$ cat config.mk
export PLATFORM = asap7
export DESIGN_NAME = sequence_emitter
export DESIGN_NICKNAME = d
export VERILOG_FILES = /design/src/rtl/sequence_emitter.sv
export SDC_FILE = /design/constraint.sdc
export NUM_CORES = 1
export LEC_CHECK = 0
export ABC_AREA = 1
export BUFFER_PORTS_ARGS = -buffer_cell BUFx2_ASAP7_75t_R
export CAP_MARGIN = 30
export CORE_MARGIN = 1
export CORE_UTILIZATION = 47
export CORNER = BC
export DETAILED_ROUTE_END_ITERATION = 10
export HOLD_SLACK_MARGIN = 5.0
export PLACE_DENSITY = 0.76
export SETUP_SLACK_MARGIN = 5.0
export SLEW_MARGIN = 20
export SYNTH_ARGS = -nofsm -noshare
export SYNTH_HDL_FRONTEND = slang
export SYNTH_SLANG_ARGS = --single-unit
$ cat constraint.sdc
# times in ps, capacitances in fF
create_clock -name clk -period 312 [get_ports clk]
set_clock_uncertainty 15 [all_clocks]
set_input_delay 31.2 -clock clk [delete_from_list [all_inputs] [get_ports clk]]
set_output_delay 31.2 -clock clk [all_outputs]
set_load 5 [all_outputs]
$ cat src/rtl/sequence_emitter.sv
// sequence_emitter: serial pattern transmitter driving one tracked bit with a programmed sequence
// Ports: clk/rst (sync, active-high); i_en advance enable; i_start/i_abort requests;
//   i_pattern/i_len/i_repeat_n/i_gap transfer setup, captured when a start is accepted;
//   o_tx_bit/o_tx_valid serial data; o_busy in SEND/GAP/DONE; o_done/o_err one-cycle pulses.
module sequence_emitter #(
    parameter int MAX_LEN = 8,
    parameter int CNT_W   = 4
) (
    input  logic                         clk,
    input  logic                         rst,
    input  logic                         i_en,
    input  logic                         i_start,
    input  logic                         i_abort,
    input  logic [MAX_LEN-1:0]           i_pattern,
    input  logic [$clog2(MAX_LEN+1)-1:0] i_len,
    input  logic [CNT_W-1:0]             i_repeat_n,
    input  logic [CNT_W-1:0]             i_gap,
    output logic                         o_tx_bit,
    output logic                         o_tx_valid,
    output logic                         o_busy,
    output logic                         o_done,
    output logic                         o_err
);
    localparam int LW = $clog2(MAX_LEN + 1);
    localparam int IW = $clog2(MAX_LEN);
    localparam logic [LW-1:0] MAXL = LW'(MAX_LEN);
    typedef enum logic [1:0] {IDLE, SEND, GAP, DONE} state_t;
    state_t             r_state;
    logic [MAX_LEN-1:0] r_pat;
    logic [IW-1:0]      r_top;
    logic [IW-1:0]      r_idx;
    logic [CNT_W-1:0]   r_rep;
    logic [CNT_W-1:0]   r_gap;
    logic [CNT_W-1:0]   r_cnt;
    logic [CNT_W-1:0]   r_gcnt;
    logic               r_tx_bit;
    logic               r_tx_valid;
    logic               r_busy;
    logic               r_done;
    logic               r_err;
    logic               w_len_ok;
    logic               w_last;
    logic [IW-1:0]      w_in_top;
    logic [IW-1:0]      w_idx_m1;
    logic [CNT_W-1:0]   w_cnt_nx;
    assign w_len_ok = (i_len != '0) && (i_len <= MAXL);
    assign w_in_top = IW'(i_len - LW'(1));
    assign w_idx_m1 = r_idx - IW'(1);
    // r_cnt holds completed repetitions; the one in flight is last when r_cnt == r_rep-1
    assign w_last   = (r_rep != '0) && (r_cnt == r_rep - CNT_W'(1));
    assign w_cnt_nx = &r_cnt ? r_cnt : r_cnt + CNT_W'(1);
    always_ff @(posedge clk) begin
        if (rst) begin
            r_state    <= IDLE;
            r_pat      <= '0;
            r_top      <= '0;
            r_idx      <= '0;
            r_rep      <= '0;
            r_gap      <= '0;
            r_cnt      <= '0;
            r_gcnt     <= '0;
            r_tx_bit   <= 1'b0;
            r_tx_valid <= 1'b0;
            r_busy     <= 1'b0;
            r_done     <= 1'b0;
            r_err      <= 1'b0;
        end else if (i_en) begin
            r_done <= 1'b0;
            r_err  <= 1'b0;
            case (r_state)
                IDLE: begin
                    if (i_start && w_len_ok) begin
                        r_state    <= SEND;
                        r_pat      <= i_pattern;
                        r_top      <= w_in_top;
                        r_idx      <= w_in_top;
                        r_rep      <= i_repeat_n;
                        r_gap      <= i_gap;
                        r_cnt      <= '0;
                        r_tx_bit   <= i_pattern[w_in_top];
                        r_tx_valid <= 1'b1;
                        r_busy     <= 1'b1;
                    end else if (i_start) begin
                        r_err <= 1'b1;
                    end
                end
                SEND: begin
                    if (i_abort) begin
                        r_state    <= IDLE;
                        r_tx_bit   <= 1'b0;
                        r_tx_valid <= 1'b0;
                        r_busy     <= 1'b0;
                    end else if (r_idx != '0) begin
                        r_idx    <= w_idx_m1;
                        r_tx_bit <= r_pat[w_idx_m1];
                    end else if (w_last) begin
                        r_state    <= DONE;
                        r_done     <= 1'b1;
                        r_tx_bit   <= 1'b0;
                        r_tx_valid <= 1'b0;
                    end else if (r_gap != '0) begin
                        r_state    <= GAP;
                        r_cnt      <= w_cnt_nx;
                        r_gcnt     <= r_gap;
                        r_tx_bit   <= 1'b0;
                        r_tx_valid <= 1'b0;
                    end else begin
                        r_cnt    <= w_cnt_nx;
                        r_idx    <= r_top;
                        r_tx_bit <= r_pat[r_top];
                    end
                end
                GAP: begin
                    if (i_abort) begin
                        r_state <= IDLE;
                        r_busy  <= 1'b0;
                    end else if (r_gcnt == CNT_W'(1)) begin
                        r_state    <= SEND;
                        r_idx      <= r_top;
                        r_tx_bit   <= r_pat[r_top];
                        r_tx_valid <= 1'b1;
                    end else begin
                        r_gcnt <= r_gcnt - CNT_W'(1);
                    end
                end
                default: begin
                    r_state <= IDLE;
                    r_busy  <= 1'b0;
                end
            endcase
        end
    end
    assign o_tx_bit   = r_tx_bit;
    assign o_tx_valid = r_tx_valid;
    assign o_busy     = r_busy;
    assign o_done     = r_done;
    assign o_err      = r_err;
endmodule

-- Yosys cells after proc, flatten, opt, wreduce, memory -nomap -nowiden
Index checks and enable logic that the tools add are counted.
- register bits: 37
- latch bits: 0
- RAM bits: 0
- ROM bits: 0
- bits of input ports: 25
- output and inout port bits: 5
- logic and storage cells: 122
- memories kept: 0
- $add $sub $neg: 5
- $mul: 0
- div/mod/pow operators: 0
- $lt $le $gt $ge: 4
- equal/unequal tests: 19
- shift operators: 0
- muxes and demuxes: 60
- bitwise gates (word level): 0
- reduce and logical (&&, ||, !) cells: 21
- operators with widths (kind ; count):
    4-bit 2-to-1 mux ; 11
    1-bit 2-to-1 mux ; 25
    3-bit 2-to-1 mux ; 7
    2-bit != test, second input constant ; 9
    4-bit one-hot mux with 2 select lines ; 2
    8-bit AND reduction ; 2
    2-bit 2-to-1 mux ; 7
    7-bit AND reduction ; 2
    3-bit by 4-bit < comparator with 1-bit output, second input constant ; 3
    3-bit != test, second input constant ; 4
    4-bit nonzero test ; 3
    5-bit AND reduction ; 2
    1-bit binary-select mux with 3-bit select ; 3
    3-bit one-hot mux with 3 select lines ; 1
    4-bit by 1-bit subtractor with 4-bit output, second input constant ; 2
    1-bit one-hot mux with 3 select lines ; 2
    2-bit one-hot mux with 3 select lines ; 1
    3-bit AND reduction ; 2
    3-bit nonzero test ; 2
    3-bit by 1-bit subtractor with 3-bit output, second input constant ; 2
    4-bit by 1-bit adder with 4-bit output, second input constant ; 1
    4-bit by 1-bit equality test with 1-bit output, second input constant ; 1
    4-bit equality test ; 1
    4-bit less-or-equal comparator, second input constant ; 1
    10 further kinds ; 13

-- Logic depth before layout (Yosys ltp)
Gate-level depths: netlist of run 1.
- depth in word-level cells: 7
- mapped depth: 13
- gate-level depth less buffers: 12

-- Least setup slack after synthesis of run 1
OpenSTA, ideal clock, no wires.
- path type: flip-flop to flip-flop
- start: register r_rep[0]
- end: register r_gcnt[0]
- setup time: 15.4 ps
- data arrival time: 194.1 ps
- setup slack: 87.5 ps
- cell stages (with the launch flop): 13
- cells stage by stage: DFFHQNx1 BUFx6f NAND2x2 INVx2 NAND2x2 NAND2x2 XOR2x2 NAND2x2 NOR2x2 INVx4 NAND2x2 AND2x4 NOR2x2
- word-level cells in the longest chain between the ends: 5
- RTL lines (element ; RTL line ; source):
    start, declared ; 32 ; logic [CNT_W-1:0] r_rep;
    start signal, assigned ; 77 ; r_rep <= i_repeat_n;
    4-bit by 1-bit subtractor with 4-bit output ; 50 ; assign w_last = (r_rep != '0) && (r_cnt == r_rep - CNT_W'(1));
    4-bit equality test ; 50 ;
    1-bit logical AND * ; 50 ;
    2-bit != test (no line) * ; - ;
    8-bit AND reduction (no line) * ; - ;
    end signal, assigned ; 104 ; r_gcnt <= r_gap;
    end signal, assigned ; 123 ; r_gcnt <= r_gcnt - CNT_W'(1);
    end, declared ; 35 ; logic [CNT_W-1:0] r_gcnt;
Every way passes the cells marked *; elsewhere a longest branch is shown, timed or not.
A chain may end at the register's enable or synchronous reset.

-- Worst setup path in the final report of run 1
- start: register r_rep[0]
- end: register r_gcnt[2]
Same word-level chain as after synthesis.

==> results of run 1 <==
==> placed cells by master (no fill, tap or decap), types with 6 or more instances in the layout <==
| cell type | n |
|---|---|
| NAND2x2 | 6 |
| AND2x2 | 7 |
| AND3x1 | 9 |
| INVx1 | 48 |
| NAND2x1 | 38 |
| OA211x2 | 20 |
| AO21x1 | 32 |
| BUFx2 | 55 |
| NOR2x2 | 7 |
| NOR2x1 | 23 |
| OAI21x1 | 20 |
| NAND3x1 | 9 |
| DFFHQNx1 | 37 |
| OA21x2 | 6 |
| AOI21x1 | 22 |
==> sequential cells by signal (all words and copies together), names as in the netlist <==
| signal | flops |
|---|---|
| r_pat | 8 |
| r_cnt | 4 |
| r_gap | 4 |
| r_gcnt | 4 |
| r_rep | 4 |
| r_idx | 3 |
| r_top | 3 |
| r_state | 2 |
| o_busy | 1 |
| o_done | 1 |
| o_err | 1 |
| o_tx_bit | 1 |
| o_tx_valid | 1 |
==> critical path: stages, from the launching register on <==
cell      delay [ps]
DFFHQNx1          65
NAND2x2           27
INVx2              9
NAND2x2           11
NAND2x2            7
XOR2x2            30
NAND2x2           10
NOR2x2            14
INVx4             11
NAND2x2           20
OAI21x1           14
NOR2x2             9
==> cell families after synthesis <==
kind of cell	Yosys count
xor gates and xnor gates	8
AOI/OAI and AO/OA	107
DFF	37
buffers and inverters	68
and+or+nand+nor	112
==> layer usage <==
layer  part of all wire, %  wire (um)  GRT usage [%]
M7                       0          0              0
M6                       0          0              0
M5                     2.6         18          1.832
M4                     7.9         55          1.894
M3                      48        338          14.15
M2                      41        285          17.17
==> Yosys cell counts, types with 2 or more instances <==
library cell  number
XOR2x2             3
NAND3x1            9
NAND2x1           38
INVx1             48
OR3x1              3
AO221x1            3
NOR2x1            23
OR4x1              4
NAND2x2            6
AOI21x1           22
DFFHQNx1          37
OA211x2           20
OA21x2             6
AND4x1             2
NOR2x2             7
AND2x2             7
BUFx2              8
OAI21x1           20
AND2x4             3
XNOR2x2            4
AO21x1            32
AND3x1             9
INVx2              4
BUFx6f             4
==> layout make-up <==
type	instances	area [um2]	share of cell area (%)
Tap cell	66	1.925	4.336
Clock buffer	8	0.9040	2.037
Timing Repair Buffer	52	3.835	8.640
Sequential cell	37	10.79	24.31
Multi-Input combinational cell	227	24.44	55.06
Inverter	54	2.493	5.618
==> where the power goes <==
group          internal (mW)  switching [mW]
Clock                 0.0690          0.0619
Sequential             0.200          0.0201
Combinational         0.0871           0.111
==> worst paths after layout <==
| kind | to | slack (ps) | depth (start not counted) | startpoint |
|---|---|---|---|---|
| max | r_gcnt[2]$_SDFFE_PP0P_ | 56 | 11 | r_rep[0]$_SDFFE_PP0P_ |
| min reg2reg | o_tx_valid$_SDFFE_PP0P_ | 29 | 3 | o_tx_valid$_SDFFE_PP0P_ |
| min | r_rep[0]$_SDFFE_PP0P_ | 6 | 3 | i_repeat_n[0] |
| max reg2reg | r_gcnt[2]$_SDFFE_PP0P_ | 56 | 11 | r_rep[0]$_SDFFE_PP0P_ |
==> timing repair <==
item | CTS | global route
setup buffers | 0 | 0
hold endpoints to repair | 28 | 1
hold buffers | 19 | 1
==> impl_metrics.env, run 1 <==
export IMPL_status="complete, no violations"
export IMPL_diodes=0
export IMPL_peakVddDrop_mv=3.105
export IMPL_synthArstFlopShare_pct=0
export IMPL_synth_xor_area_share_pct=3.320
export IMPL_setup_violations=0
export IMPL_p_per_area_nw_per_um2=12370
export IMPL_drt_vias_per_instance=6.556
export IMPL_max_freq_mhz=3900
export IMPL_worstSetupEndpointType="register"
export IMPL_ios=30
export IMPL_maxCapViolations=0
export IMPL_vias=2911
export IMPL_worstPathRequired_ps=328
export IMPL_root_buffer="BUFx2"
export IMPL_drc=0
export IMPL_drv_slew=0
export IMPL_synthAdderAreaFrac_pct=0
export IMPL_hold_viol=0
export IMPL_synth_cells=332
export IMPL_htreeDepth=2
export IMPL_crit_fanout=7
export IMPL_yosys_warnings=1
export IMPL_fin_ws_ps=55.61
export IMPL_period_minus_slack_ps=256.4
export IMPL_total_leakage_power_nw=27.14
export IMPL_crit_arrival_ps=272
export IMPL_numPortBuffers=29
export IMPL_rsz0062_at_grt="no"
export IMPL_first_iter_violations=51
export IMPL_postSynthAreaPerCell_um2=0.1177
export IMPL_synth_ff_type="DFFHQNx1"
export IMPL_synth_cell_types=34
export IMPL_drive_gt1_share_pct=32.80
export IMPL_tightestPinTransition_ps=128.0
export IMPL_numCtsBuffers=5
export IMPL_final_util_pct=54.91
export IMPL_grt_max_degree=26
export IMPL_whs_ps=5.707
export IMPL_fin_crit_sh_pct=82.18
export IMPL_synth_comb_area_leader="compound AO/OA/AOI/OAI gates"
export IMPL_final_cell_area_um2=44.38
export IMPL_synth_compound_area_share_pct=29.84
export IMPL_fill_cells=419
export IMPL_grt_pass1_wl_um=1190
export IMPL_fin_total_pwr_mw=0.5489
export IMPL_wl_per_cell_um=1.570
export IMPL_place_ws_ps=58.37
export IMPL_clockBufferDepth=2
export IMPL_num_nets_final=402
export IMPL_ant_nets=0
export IMPL_hpwl_um=536.8
export IMPL_synth_top_cell_area_share_pct=27.60
export IMPL_die_height_um=11.12
export IMPL_dieWidth_um=11.12
export IMPL_start_kind="register"
export IMPL_grt_pass1_vias=2779
export IMPL_final_cells=444
export IMPL_clk_pin_slew_ps=28
export IMPL_synthTopCellsByArea="DFFHQNx1 (28%), NAND2x1 (8.5%), AO21x1 (7.2%), AOI21x1 (6.6%), OA211x2 (6.0%)"
export IMPL_critPathKind="reg -> reg"
export IMPL_start_util_pct=48.36
export IMPL_ys_ff_latch=37
export IMPL_gp_congestion=0.5319
export IMPL_drtPass1Iterations=3
export IMPL_yosys_area_top_type="DFFHQNx1"
export IMPL_rows=33
export IMPL_hp_class="in -> reg"
export IMPL_syn_num_nets=357
export IMPL_dp_cells=416
export IMPL_synth_area_um2=39.09
export IMPL_drt_total_wl_um=697
export IMPL_area_growth_pct=13.54
export IMPL_synthSimpleGateAreaFrac_pct=29.35
export IMPL_cts_tree="done"
export IMPL_slew_limit_headroom_pct=60.01
export IMPL_core_um2=80.83
export IMPL_die_area_um2=123.6
export IMPL_post_cts_resized=0
export IMPL_clk_latency_ps=40
export IMPL_tns_ps=0
export IMPL_grt_use_total_pct=7.220
export IMPL_placed_area_um2=42.02
export IMPL_grt_overflow_total=0
export IMPL_ys_seq_area_share_pct=27.60
export IMPL_cts_sinks=37
Note: power is estimated with default switching activity, not from simulation.
==> run 2: changes to the inputs <==
==> constraint.sdc (replaced) <==
# times in ps, capacitances in fF
create_clock -name clk -period 260 [get_ports clk]
set_clock_uncertainty 15 [all_clocks]
set_input_delay 26 -clock clk [delete_from_list [all_inputs] [get_ports clk]]
set_output_delay 26 -clock clk [all_outputs]
set_load 5 [all_outputs]
==> run 2 against run 1 <==
Net effect: combinational power grew 29%; routed wire length grew 4.9%; sequential power up 19%; global-route usage up 0.33 points; design area grew 5.2%; clock power grew 30%; clock-buffer cell count shrank 1; cell count rose by 6.3%; largest cell class unchanged; critical path depth is the same; maximum frequency rose by 4.9%; die area did not move; critical endpoint is now r_gcnt[3]$_SDFFE_PP0P_.
==> impl_metrics.env, run 2 (synthesis results as in run 1) <==
export IMPL_multi_input_area_um2=24.44
export IMPL_dp_cells=426
export IMPL_clk_latency_ps=41
export IMPL_slew_limit_headroom_pct=73.47
export IMPL_drive_gt1_share_pct=37.93
export IMPL_cts_tree="done"
export IMPL_total_leakage_power_nw=29.26
export IMPL_crit_fanout=7
export IMPL_ios=30
export IMPL_drtPass1Iterations=4
export IMPL_grt_use_total_pct=7.555
export IMPL_final_cells=472
export IMPL_largest_register_ff_count=8
export IMPL_clockBufferDepth=2
export IMPL_maxCapViolations=0
export IMPL_max_freq_mhz=4090
export IMPL_p_per_area_nw_per_um2=14690
export IMPL_htreeDepth=2
export IMPL_gp_congestion=0.5473
export IMPL_grt_pass1_vias=2833
export IMPL_clk_pin_slew_ps=29
export IMPL_tightestPinTransition_ps=84.88
export IMPL_power_frac_clock_pct=24.8
export IMPL_layout_commonest_cell="BUFx2"
export IMPL_setup_violations=0
export IMPL_vias=2986
export IMPL_numPortBuffers=29
export IMPL_rsz0062_at_grt="no"
export IMPL_rows=33
export IMPL_grt_overflow_total=0
export IMPL_share_seq_of_total_power_pct=38.1
export IMPL_comb_power_share_pct=37.2
export IMPL_crit_arrival_ps=259
export IMPL_cpMostUsedCell="NAND2x2"
export IMPL_fin_crit_sh_pct=94.04
export IMPL_fill_cells=411
export IMPL_wl_per_cell_um=1.549
export IMPL_grt_max_degree=23
export IMPL_start_kind="register"
export IMPL_drv_slew=0
export IMPL_dieWidth_um=11.12
export IMPL_die_height_um=11.12
export IMPL_critPathKind="reg -> reg"
export IMPL_drt_vias_per_instance=6.326
export IMPL_die_area_um2=123.6
export IMPL_area_growth_pct=19.43
export IMPL_placed_area_um2=42.89
export IMPL_largest_register="r_pat"
export IMPL_p_sw_mw=0.2413
export IMPL_core_um2=80.83
export IMPL_worstPathRequired_ps=275
export IMPL_first_iter_violations=24
export IMPL_crit_slowest_cell="DFFHQNx2"
export IMPL_power_internal_mw=0.4443
export IMPL_cp_cell_sequence="NAND2x2, INVx2, NAND2x2, NAND2x2, XOR2x2, NAND2x2, NOR2x2, INVx4, NAND2x2, NAND2x1, AOI21x1"
export IMPL_cts_setup_buffers=0
export IMPL_switching_share_pct=35.20
export IMPL_tns_ps=0
export IMPL_peakVddDrop_mv=3.420
export IMPL_hpwl_um=545.6
export IMPL_max_stage_delay_ps=61
export IMPL_hold_viol=0
export IMPL_period_minus_slack_ps=244.5
export IMPL_final_cell_area_um2=46.69
export IMPL_worstSetupEndpointType="register"
export IMPL_ant_nets=0
export IMPL_root_buffer="BUFx2"
export IMPL_start_util_pct=48.36
export IMPL_regArea_um2=10.82
export IMPL_status="complete, no violations"
export IMPL_drc=0
export IMPL_layout_common_cells="BUFx2 (72), INVx1 (48), NAND2x1 (38), DFFHQNx1 (35), AO21x1 (32)"
export IMPL_grt_pass1_wl_um=1244
export IMPL_diodes=0
export IMPL_cts_sinks=37
export IMPL_drt_total_wl_um=731
export IMPL_num_nets_final=430
export IMPL_hp_class="in -> reg"
export IMPL_numCtsBuffers=5
## run 2: cell count changes in the layout (fill, tap and decap cells not counted)
cell	delta
BUFx24	+1
BUFx4f	+1
DFFHQNx1	-2
INVx3	+1
BUFx12	-2
DFFHQNx2	+2
BUFx3	+10
BUFx2	+17
## run 2: cell type report
type / count / share of cell area (%)
Clock buffer: 7 / 1.968
Tap cell: 66 / 4.122
Inverter: 54 / 5.340
Sequential cell: 37 / 23.17
Multi-Input combinational cell: 227 / 52.34
Clock inverter: 1 / 0.1562
Timing Repair Buffer: 80 / 12.90
## run 2: worst max-delay path: cells and delay by family, from the launching register on
family	cells	cell delay, ps
AND/OR/NAND/NOR	7	94
flip-flops	1	61
XOR/XNOR	1	30
buffers and inverters	2	20
AO/OA/AOI/OAI	1	9
## run 2: power by group through the flow
stage	registers (mW)	clock network [mW]	logic, mW
6_report	0.261	0.170	0.255
5_1_grt	0.263	0.176	0.266
4_1_cts	0.261	0.170	0.254
3_5_place_dp	0.269	0	0.241
3_3_place_gp	0.269	0	0.239
2_1_floorplan	0.264	0	0.214
## run 2: final timing paths
kind / from / end / slack (ps) / cells after the start
setup / recovery: r_rep[1]$_SDFFE_PP0P_ / r_gcnt[3]$_SDFFE_PP0P_ / 15 / 11
hold / removal: i_len[0] / r_top[0]$_SDFFE_PP0P_ / 10 / 3
setup reg to reg: r_rep[1]$_SDFFE_PP0P_ / r_gcnt[3]$_SDFFE_PP0P_ / 15 / 11
hold reg to reg: o_tx_valid$_SDFFE_PP0P_ / o_tx_valid$_SDFFE_PP0P_ / 30 / 3
## run 2: per-stage QoR
stage	power, mW	util, %	setup slack [ps]	hold WS (ps)
final	0.6857	57.76	15.48	9.973
after global routing	0.7044	57.76	7.413	9.188
after CTS	0.6853	57.72	10.39	8.746
after detailed placement	0.5103	53.07	10.54	29.23
after global placement	0.5080	53.07	15.72	28.52
after floorplan	0.4774	-	35.53	15.83
## run 2: routing by layer
metal	wire length [um]	track usage, %	vias to the layer above
M7	0	0	-
M6	0	0	0
M5	18	1.967	0
M4	56	2.123	17
M3	357	14.80	125
M2	299	17.76	1601
M1	-	-	1243
## run 2: repair_timing
item / CTS / global route
setup endpoints to repair: 0 / 4
gates resized for setup: 0 / 2
hold buffers: 38 / 0
endpoints found under the hold margin: 28 / 0
==> run 3: changes to the inputs <==
--- a/config.mk
+++ b/config.mk
@@ -9,11 +9,11 @@
 export BUFFER_PORTS_ARGS = -buffer_cell BUFx2_ASAP7_75t_R
 export CAP_MARGIN = 30
 export CORE_MARGIN = 1
-export CORE_UTILIZATION = 47
+export CORE_UTILIZATION = 55
 export CORNER = BC
 export DETAILED_ROUTE_END_ITERATION = 10
 export HOLD_SLACK_MARGIN = 5.0
-export PLACE_DENSITY = 0.76
+export PLACE_DENSITY = 0.85
 export SETUP_SLACK_MARGIN = 5.0
 export SLEW_MARGIN = 20
 export SYNTH_ARGS = -nofsm -noshare
==> run 3 against run 2 <==
Net effect: non-clock buffer count down 2; sequential power about the same; power barely moved; worst hold slack worse by 0.15 ps; design area is 0.78% lower; first-iteration DRC count rose to 2.6 times the previous value; critical path depth unchanged; sequential cell count did not move; critical path type unchanged; largest cell class unchanged; largest power group unchanged.
==> impl_metrics.env, run 3 (synthesis results as in run 1) <==
export IMPL_status="complete, no violations"
export IMPL_p_per_area_nw_per_um2=14790
export IMPL_maxCapViolations=0
export IMPL_comb_power_share_pct=36.8
export IMPL_cpMostUsedCell="NAND2x2"
export IMPL_m2_length_um=281
export IMPL_htreeDepth=2
export IMPL_cp_cell_sequence="NAND2x2, INVx2, NAND2x2, NAND2x2, XOR2x2, NAND2x2, NOR2x2, INVx4, NAND2x2, NAND2x1, AOI21x1"
export IMPL_layout_commonest_cell="BUFx2"
export IMPL_p_sw_mw=0.2425
export IMPL_grt_max_degree=23
export IMPL_fin_crit_sh_pct=95.30
export IMPL_grt_overflow_total=0
export IMPL_first_iter_violations=63
export IMPL_total_leakage_power_nw=28.96
export IMPL_clk_latency_ps=41
export IMPL_numCtsBuffers=5
export IMPL_root_buffer="BUFx2"
export IMPL_vias=3046
export IMPL_core_um2=67.80
export IMPL_drv_slew=0
export IMPL_crit_arrival_ps=263
export IMPL_clockBufferDepth=2
export IMPL_grt_pass1_wl_um=1289
export IMPL_max_stage_delay_ps=60
export IMPL_worstSetupEndpointType="register"
export IMPL_rows=30
export IMPL_die_area_um2=108.8
export IMPL_drt_vias_per_instance=6.565
export IMPL_cts_sinks=37
export IMPL_drtPass1Iterations=3
export IMPL_largest_register_ff_count=8
export IMPL_m4_length_um=71
export IMPL_path_buf_inv=2
export IMPL_reg2regPathDepth=11
export IMPL_die_height_um=10.43
export IMPL_hold_viol=0
export IMPL_cts_tree="done"
export IMPL_final_cells=464
export IMPL_hp_class="in -> reg"
export IMPL_area_growth_pct=18.50
export IMPL_fin_total_pwr_mw=0.6853
export IMPL_worstPathRequired_ps=275
export IMPL_period_minus_slack_ps=247.8
export IMPL_cts_setup_buffers=0
export IMPL_start_util_pct=57.66
export IMPL_grt_use_total_pct=8.965
export IMPL_holdPathStages=4
export IMPL_ios=30
export IMPL_start_kind="register"
export IMPL_slew_limit_headroom_pct=74.48
export IMPL_clk_pin_slew_ps=28
export IMPL_diodes=0
export IMPL_critPathKind="reg -> reg"
export IMPL_tightestPinTransition_ps=81.66
export IMPL_dieWidth_um=10.43
export IMPL_largest_register="r_pat"
export IMPL_dp_cells=418
export IMPL_drive_gt1_share_pct=37.38
export IMPL_layout_common_cells="BUFx2 (72), INVx1 (48), NAND2x1 (38), DFFHQNx1 (36), AO21x1 (32)"
export IMPL_max_freq_mhz=4036
export IMPL_tns_ps=0
export IMPL_peakVddDrop_mv=3.837
export IMPL_drt_total_wl_um=766
export IMPL_fill_cells=325
export IMPL_cp_top_family="simple AND/OR/NAND/NOR gates"
export IMPL_final_util_pct=68.32
export IMPL_wl_per_cell_um=1.651
export IMPL_share_seq_of_total_power_pct=38.4
export IMPL_worst_path_stages=11
export IMPL_power_internal_mw=0.4427
export IMPL_hpwl_um=555
export IMPL_ant_nets=0
export IMPL_crit_fanout=7
export IMPL_power_frac_clock_pct=24.8
export IMPL_gp_congestion=0.5449
export IMPL_setup_violations=0
export IMPL_numPortBuffers=29
export IMPL_place_ws_ps=11.27
export IMPL_drc=0
export IMPL_crit_slowest_cell="DFFHQNx1"
export IMPL_fin_ws_ps=12.23
export IMPL_num_nets_final=428
export IMPL_rsz0062_at_grt="no"
export IMPL_grt_pass1_vias=2940
export IMPL_route_m3_wl_um=394
export IMPL_switching_share_pct=35.39
## run 3: routing by layer
metal / global-route usage (%) / vias to the layer above / part of all wire [%]
M3: 18.75 / 182 / 51
M2: 19.70 / 1604 / 37
M4: 2.550 / 22 / 9.3
M1: - / 1238 / -
M6: 0 / 0 / 0
M7: 0 / - / 0
M5: 2.267 / 0 / 2.3
## run 3: final timing paths
| path | endpoint | slack, ps | from |
|---|---|---|---|
| hold reg to reg | o_tx_valid$_SDFFE_PP0P_ | 30 | o_tx_valid$_SDFFE_PP0P_ |
| setup / recovery | r_gcnt[3]$_SDFFE_PP0P_ | 12 | r_rep[0]$_SDFFE_PP0P_ |
| setup reg to reg | r_gcnt[3]$_SDFFE_PP0P_ | 12 | r_rep[0]$_SDFFE_PP0P_ |
| hold / removal | r_state[0]$_SDFFE_PP0P_ | 10 | rst |
## run 3: power by group through the flow
stage	Combinational, mW	Clock, mW	Sequential (mW)
finish	0.252	0.170	0.263
global placement	0.234	0	0.271
CTS	0.250	0.169	0.263
detailed placement	0.237	0	0.271
global route	0.262	0.176	0.265
floorplan	0.214	0	0.264
## run 3: what timing repair did
| action | 4_1_cts | 5_1_grt |
|---|---|---|
| hold buffers | 38 | 0 |
| setup endpoints to repair | 0 | 2 |
| hold endpoints to repair | 28 | 0 |
| gates resized for setup | 0 | 1 |
## run 3: cell type report
type | count | area [um2] | area share [%]
Clock inverter | 1 | 0.07290 | 0.1574
Inverter | 54 | 2.493 | 5.382
Clock buffer | 7 | 0.9185 | 1.983
Tap cell | 60 | 1.750 | 3.777
Sequential cell | 37 | 10.80 | 23.32
Multi-Input combinational cell | 227 | 24.44 | 52.75
Timing Repair Buffer | 78 | 5.847 | 12.62
## run 3: worst reg2reg max path: cells and delay by family (launching register included)
kind	cells	stage delay [ps]
AOI/OAI and AO/OA	1	10
xor gates and xnor gates	1	30
buffers and inverters	2	21
DFF	1	60
and+or+nand+nor	7	102
## run 3: metrics by stage
step / hold slack, ps / cell area (um2)
floorplan: 15.83 / 39.09
global placement: 28.43 / 42.54
detailed placement: 29.08 / 42.54
CTS: 8.681 / 46.31
global route: 9.360 / 46.32
finish: 9.826 / 46.32
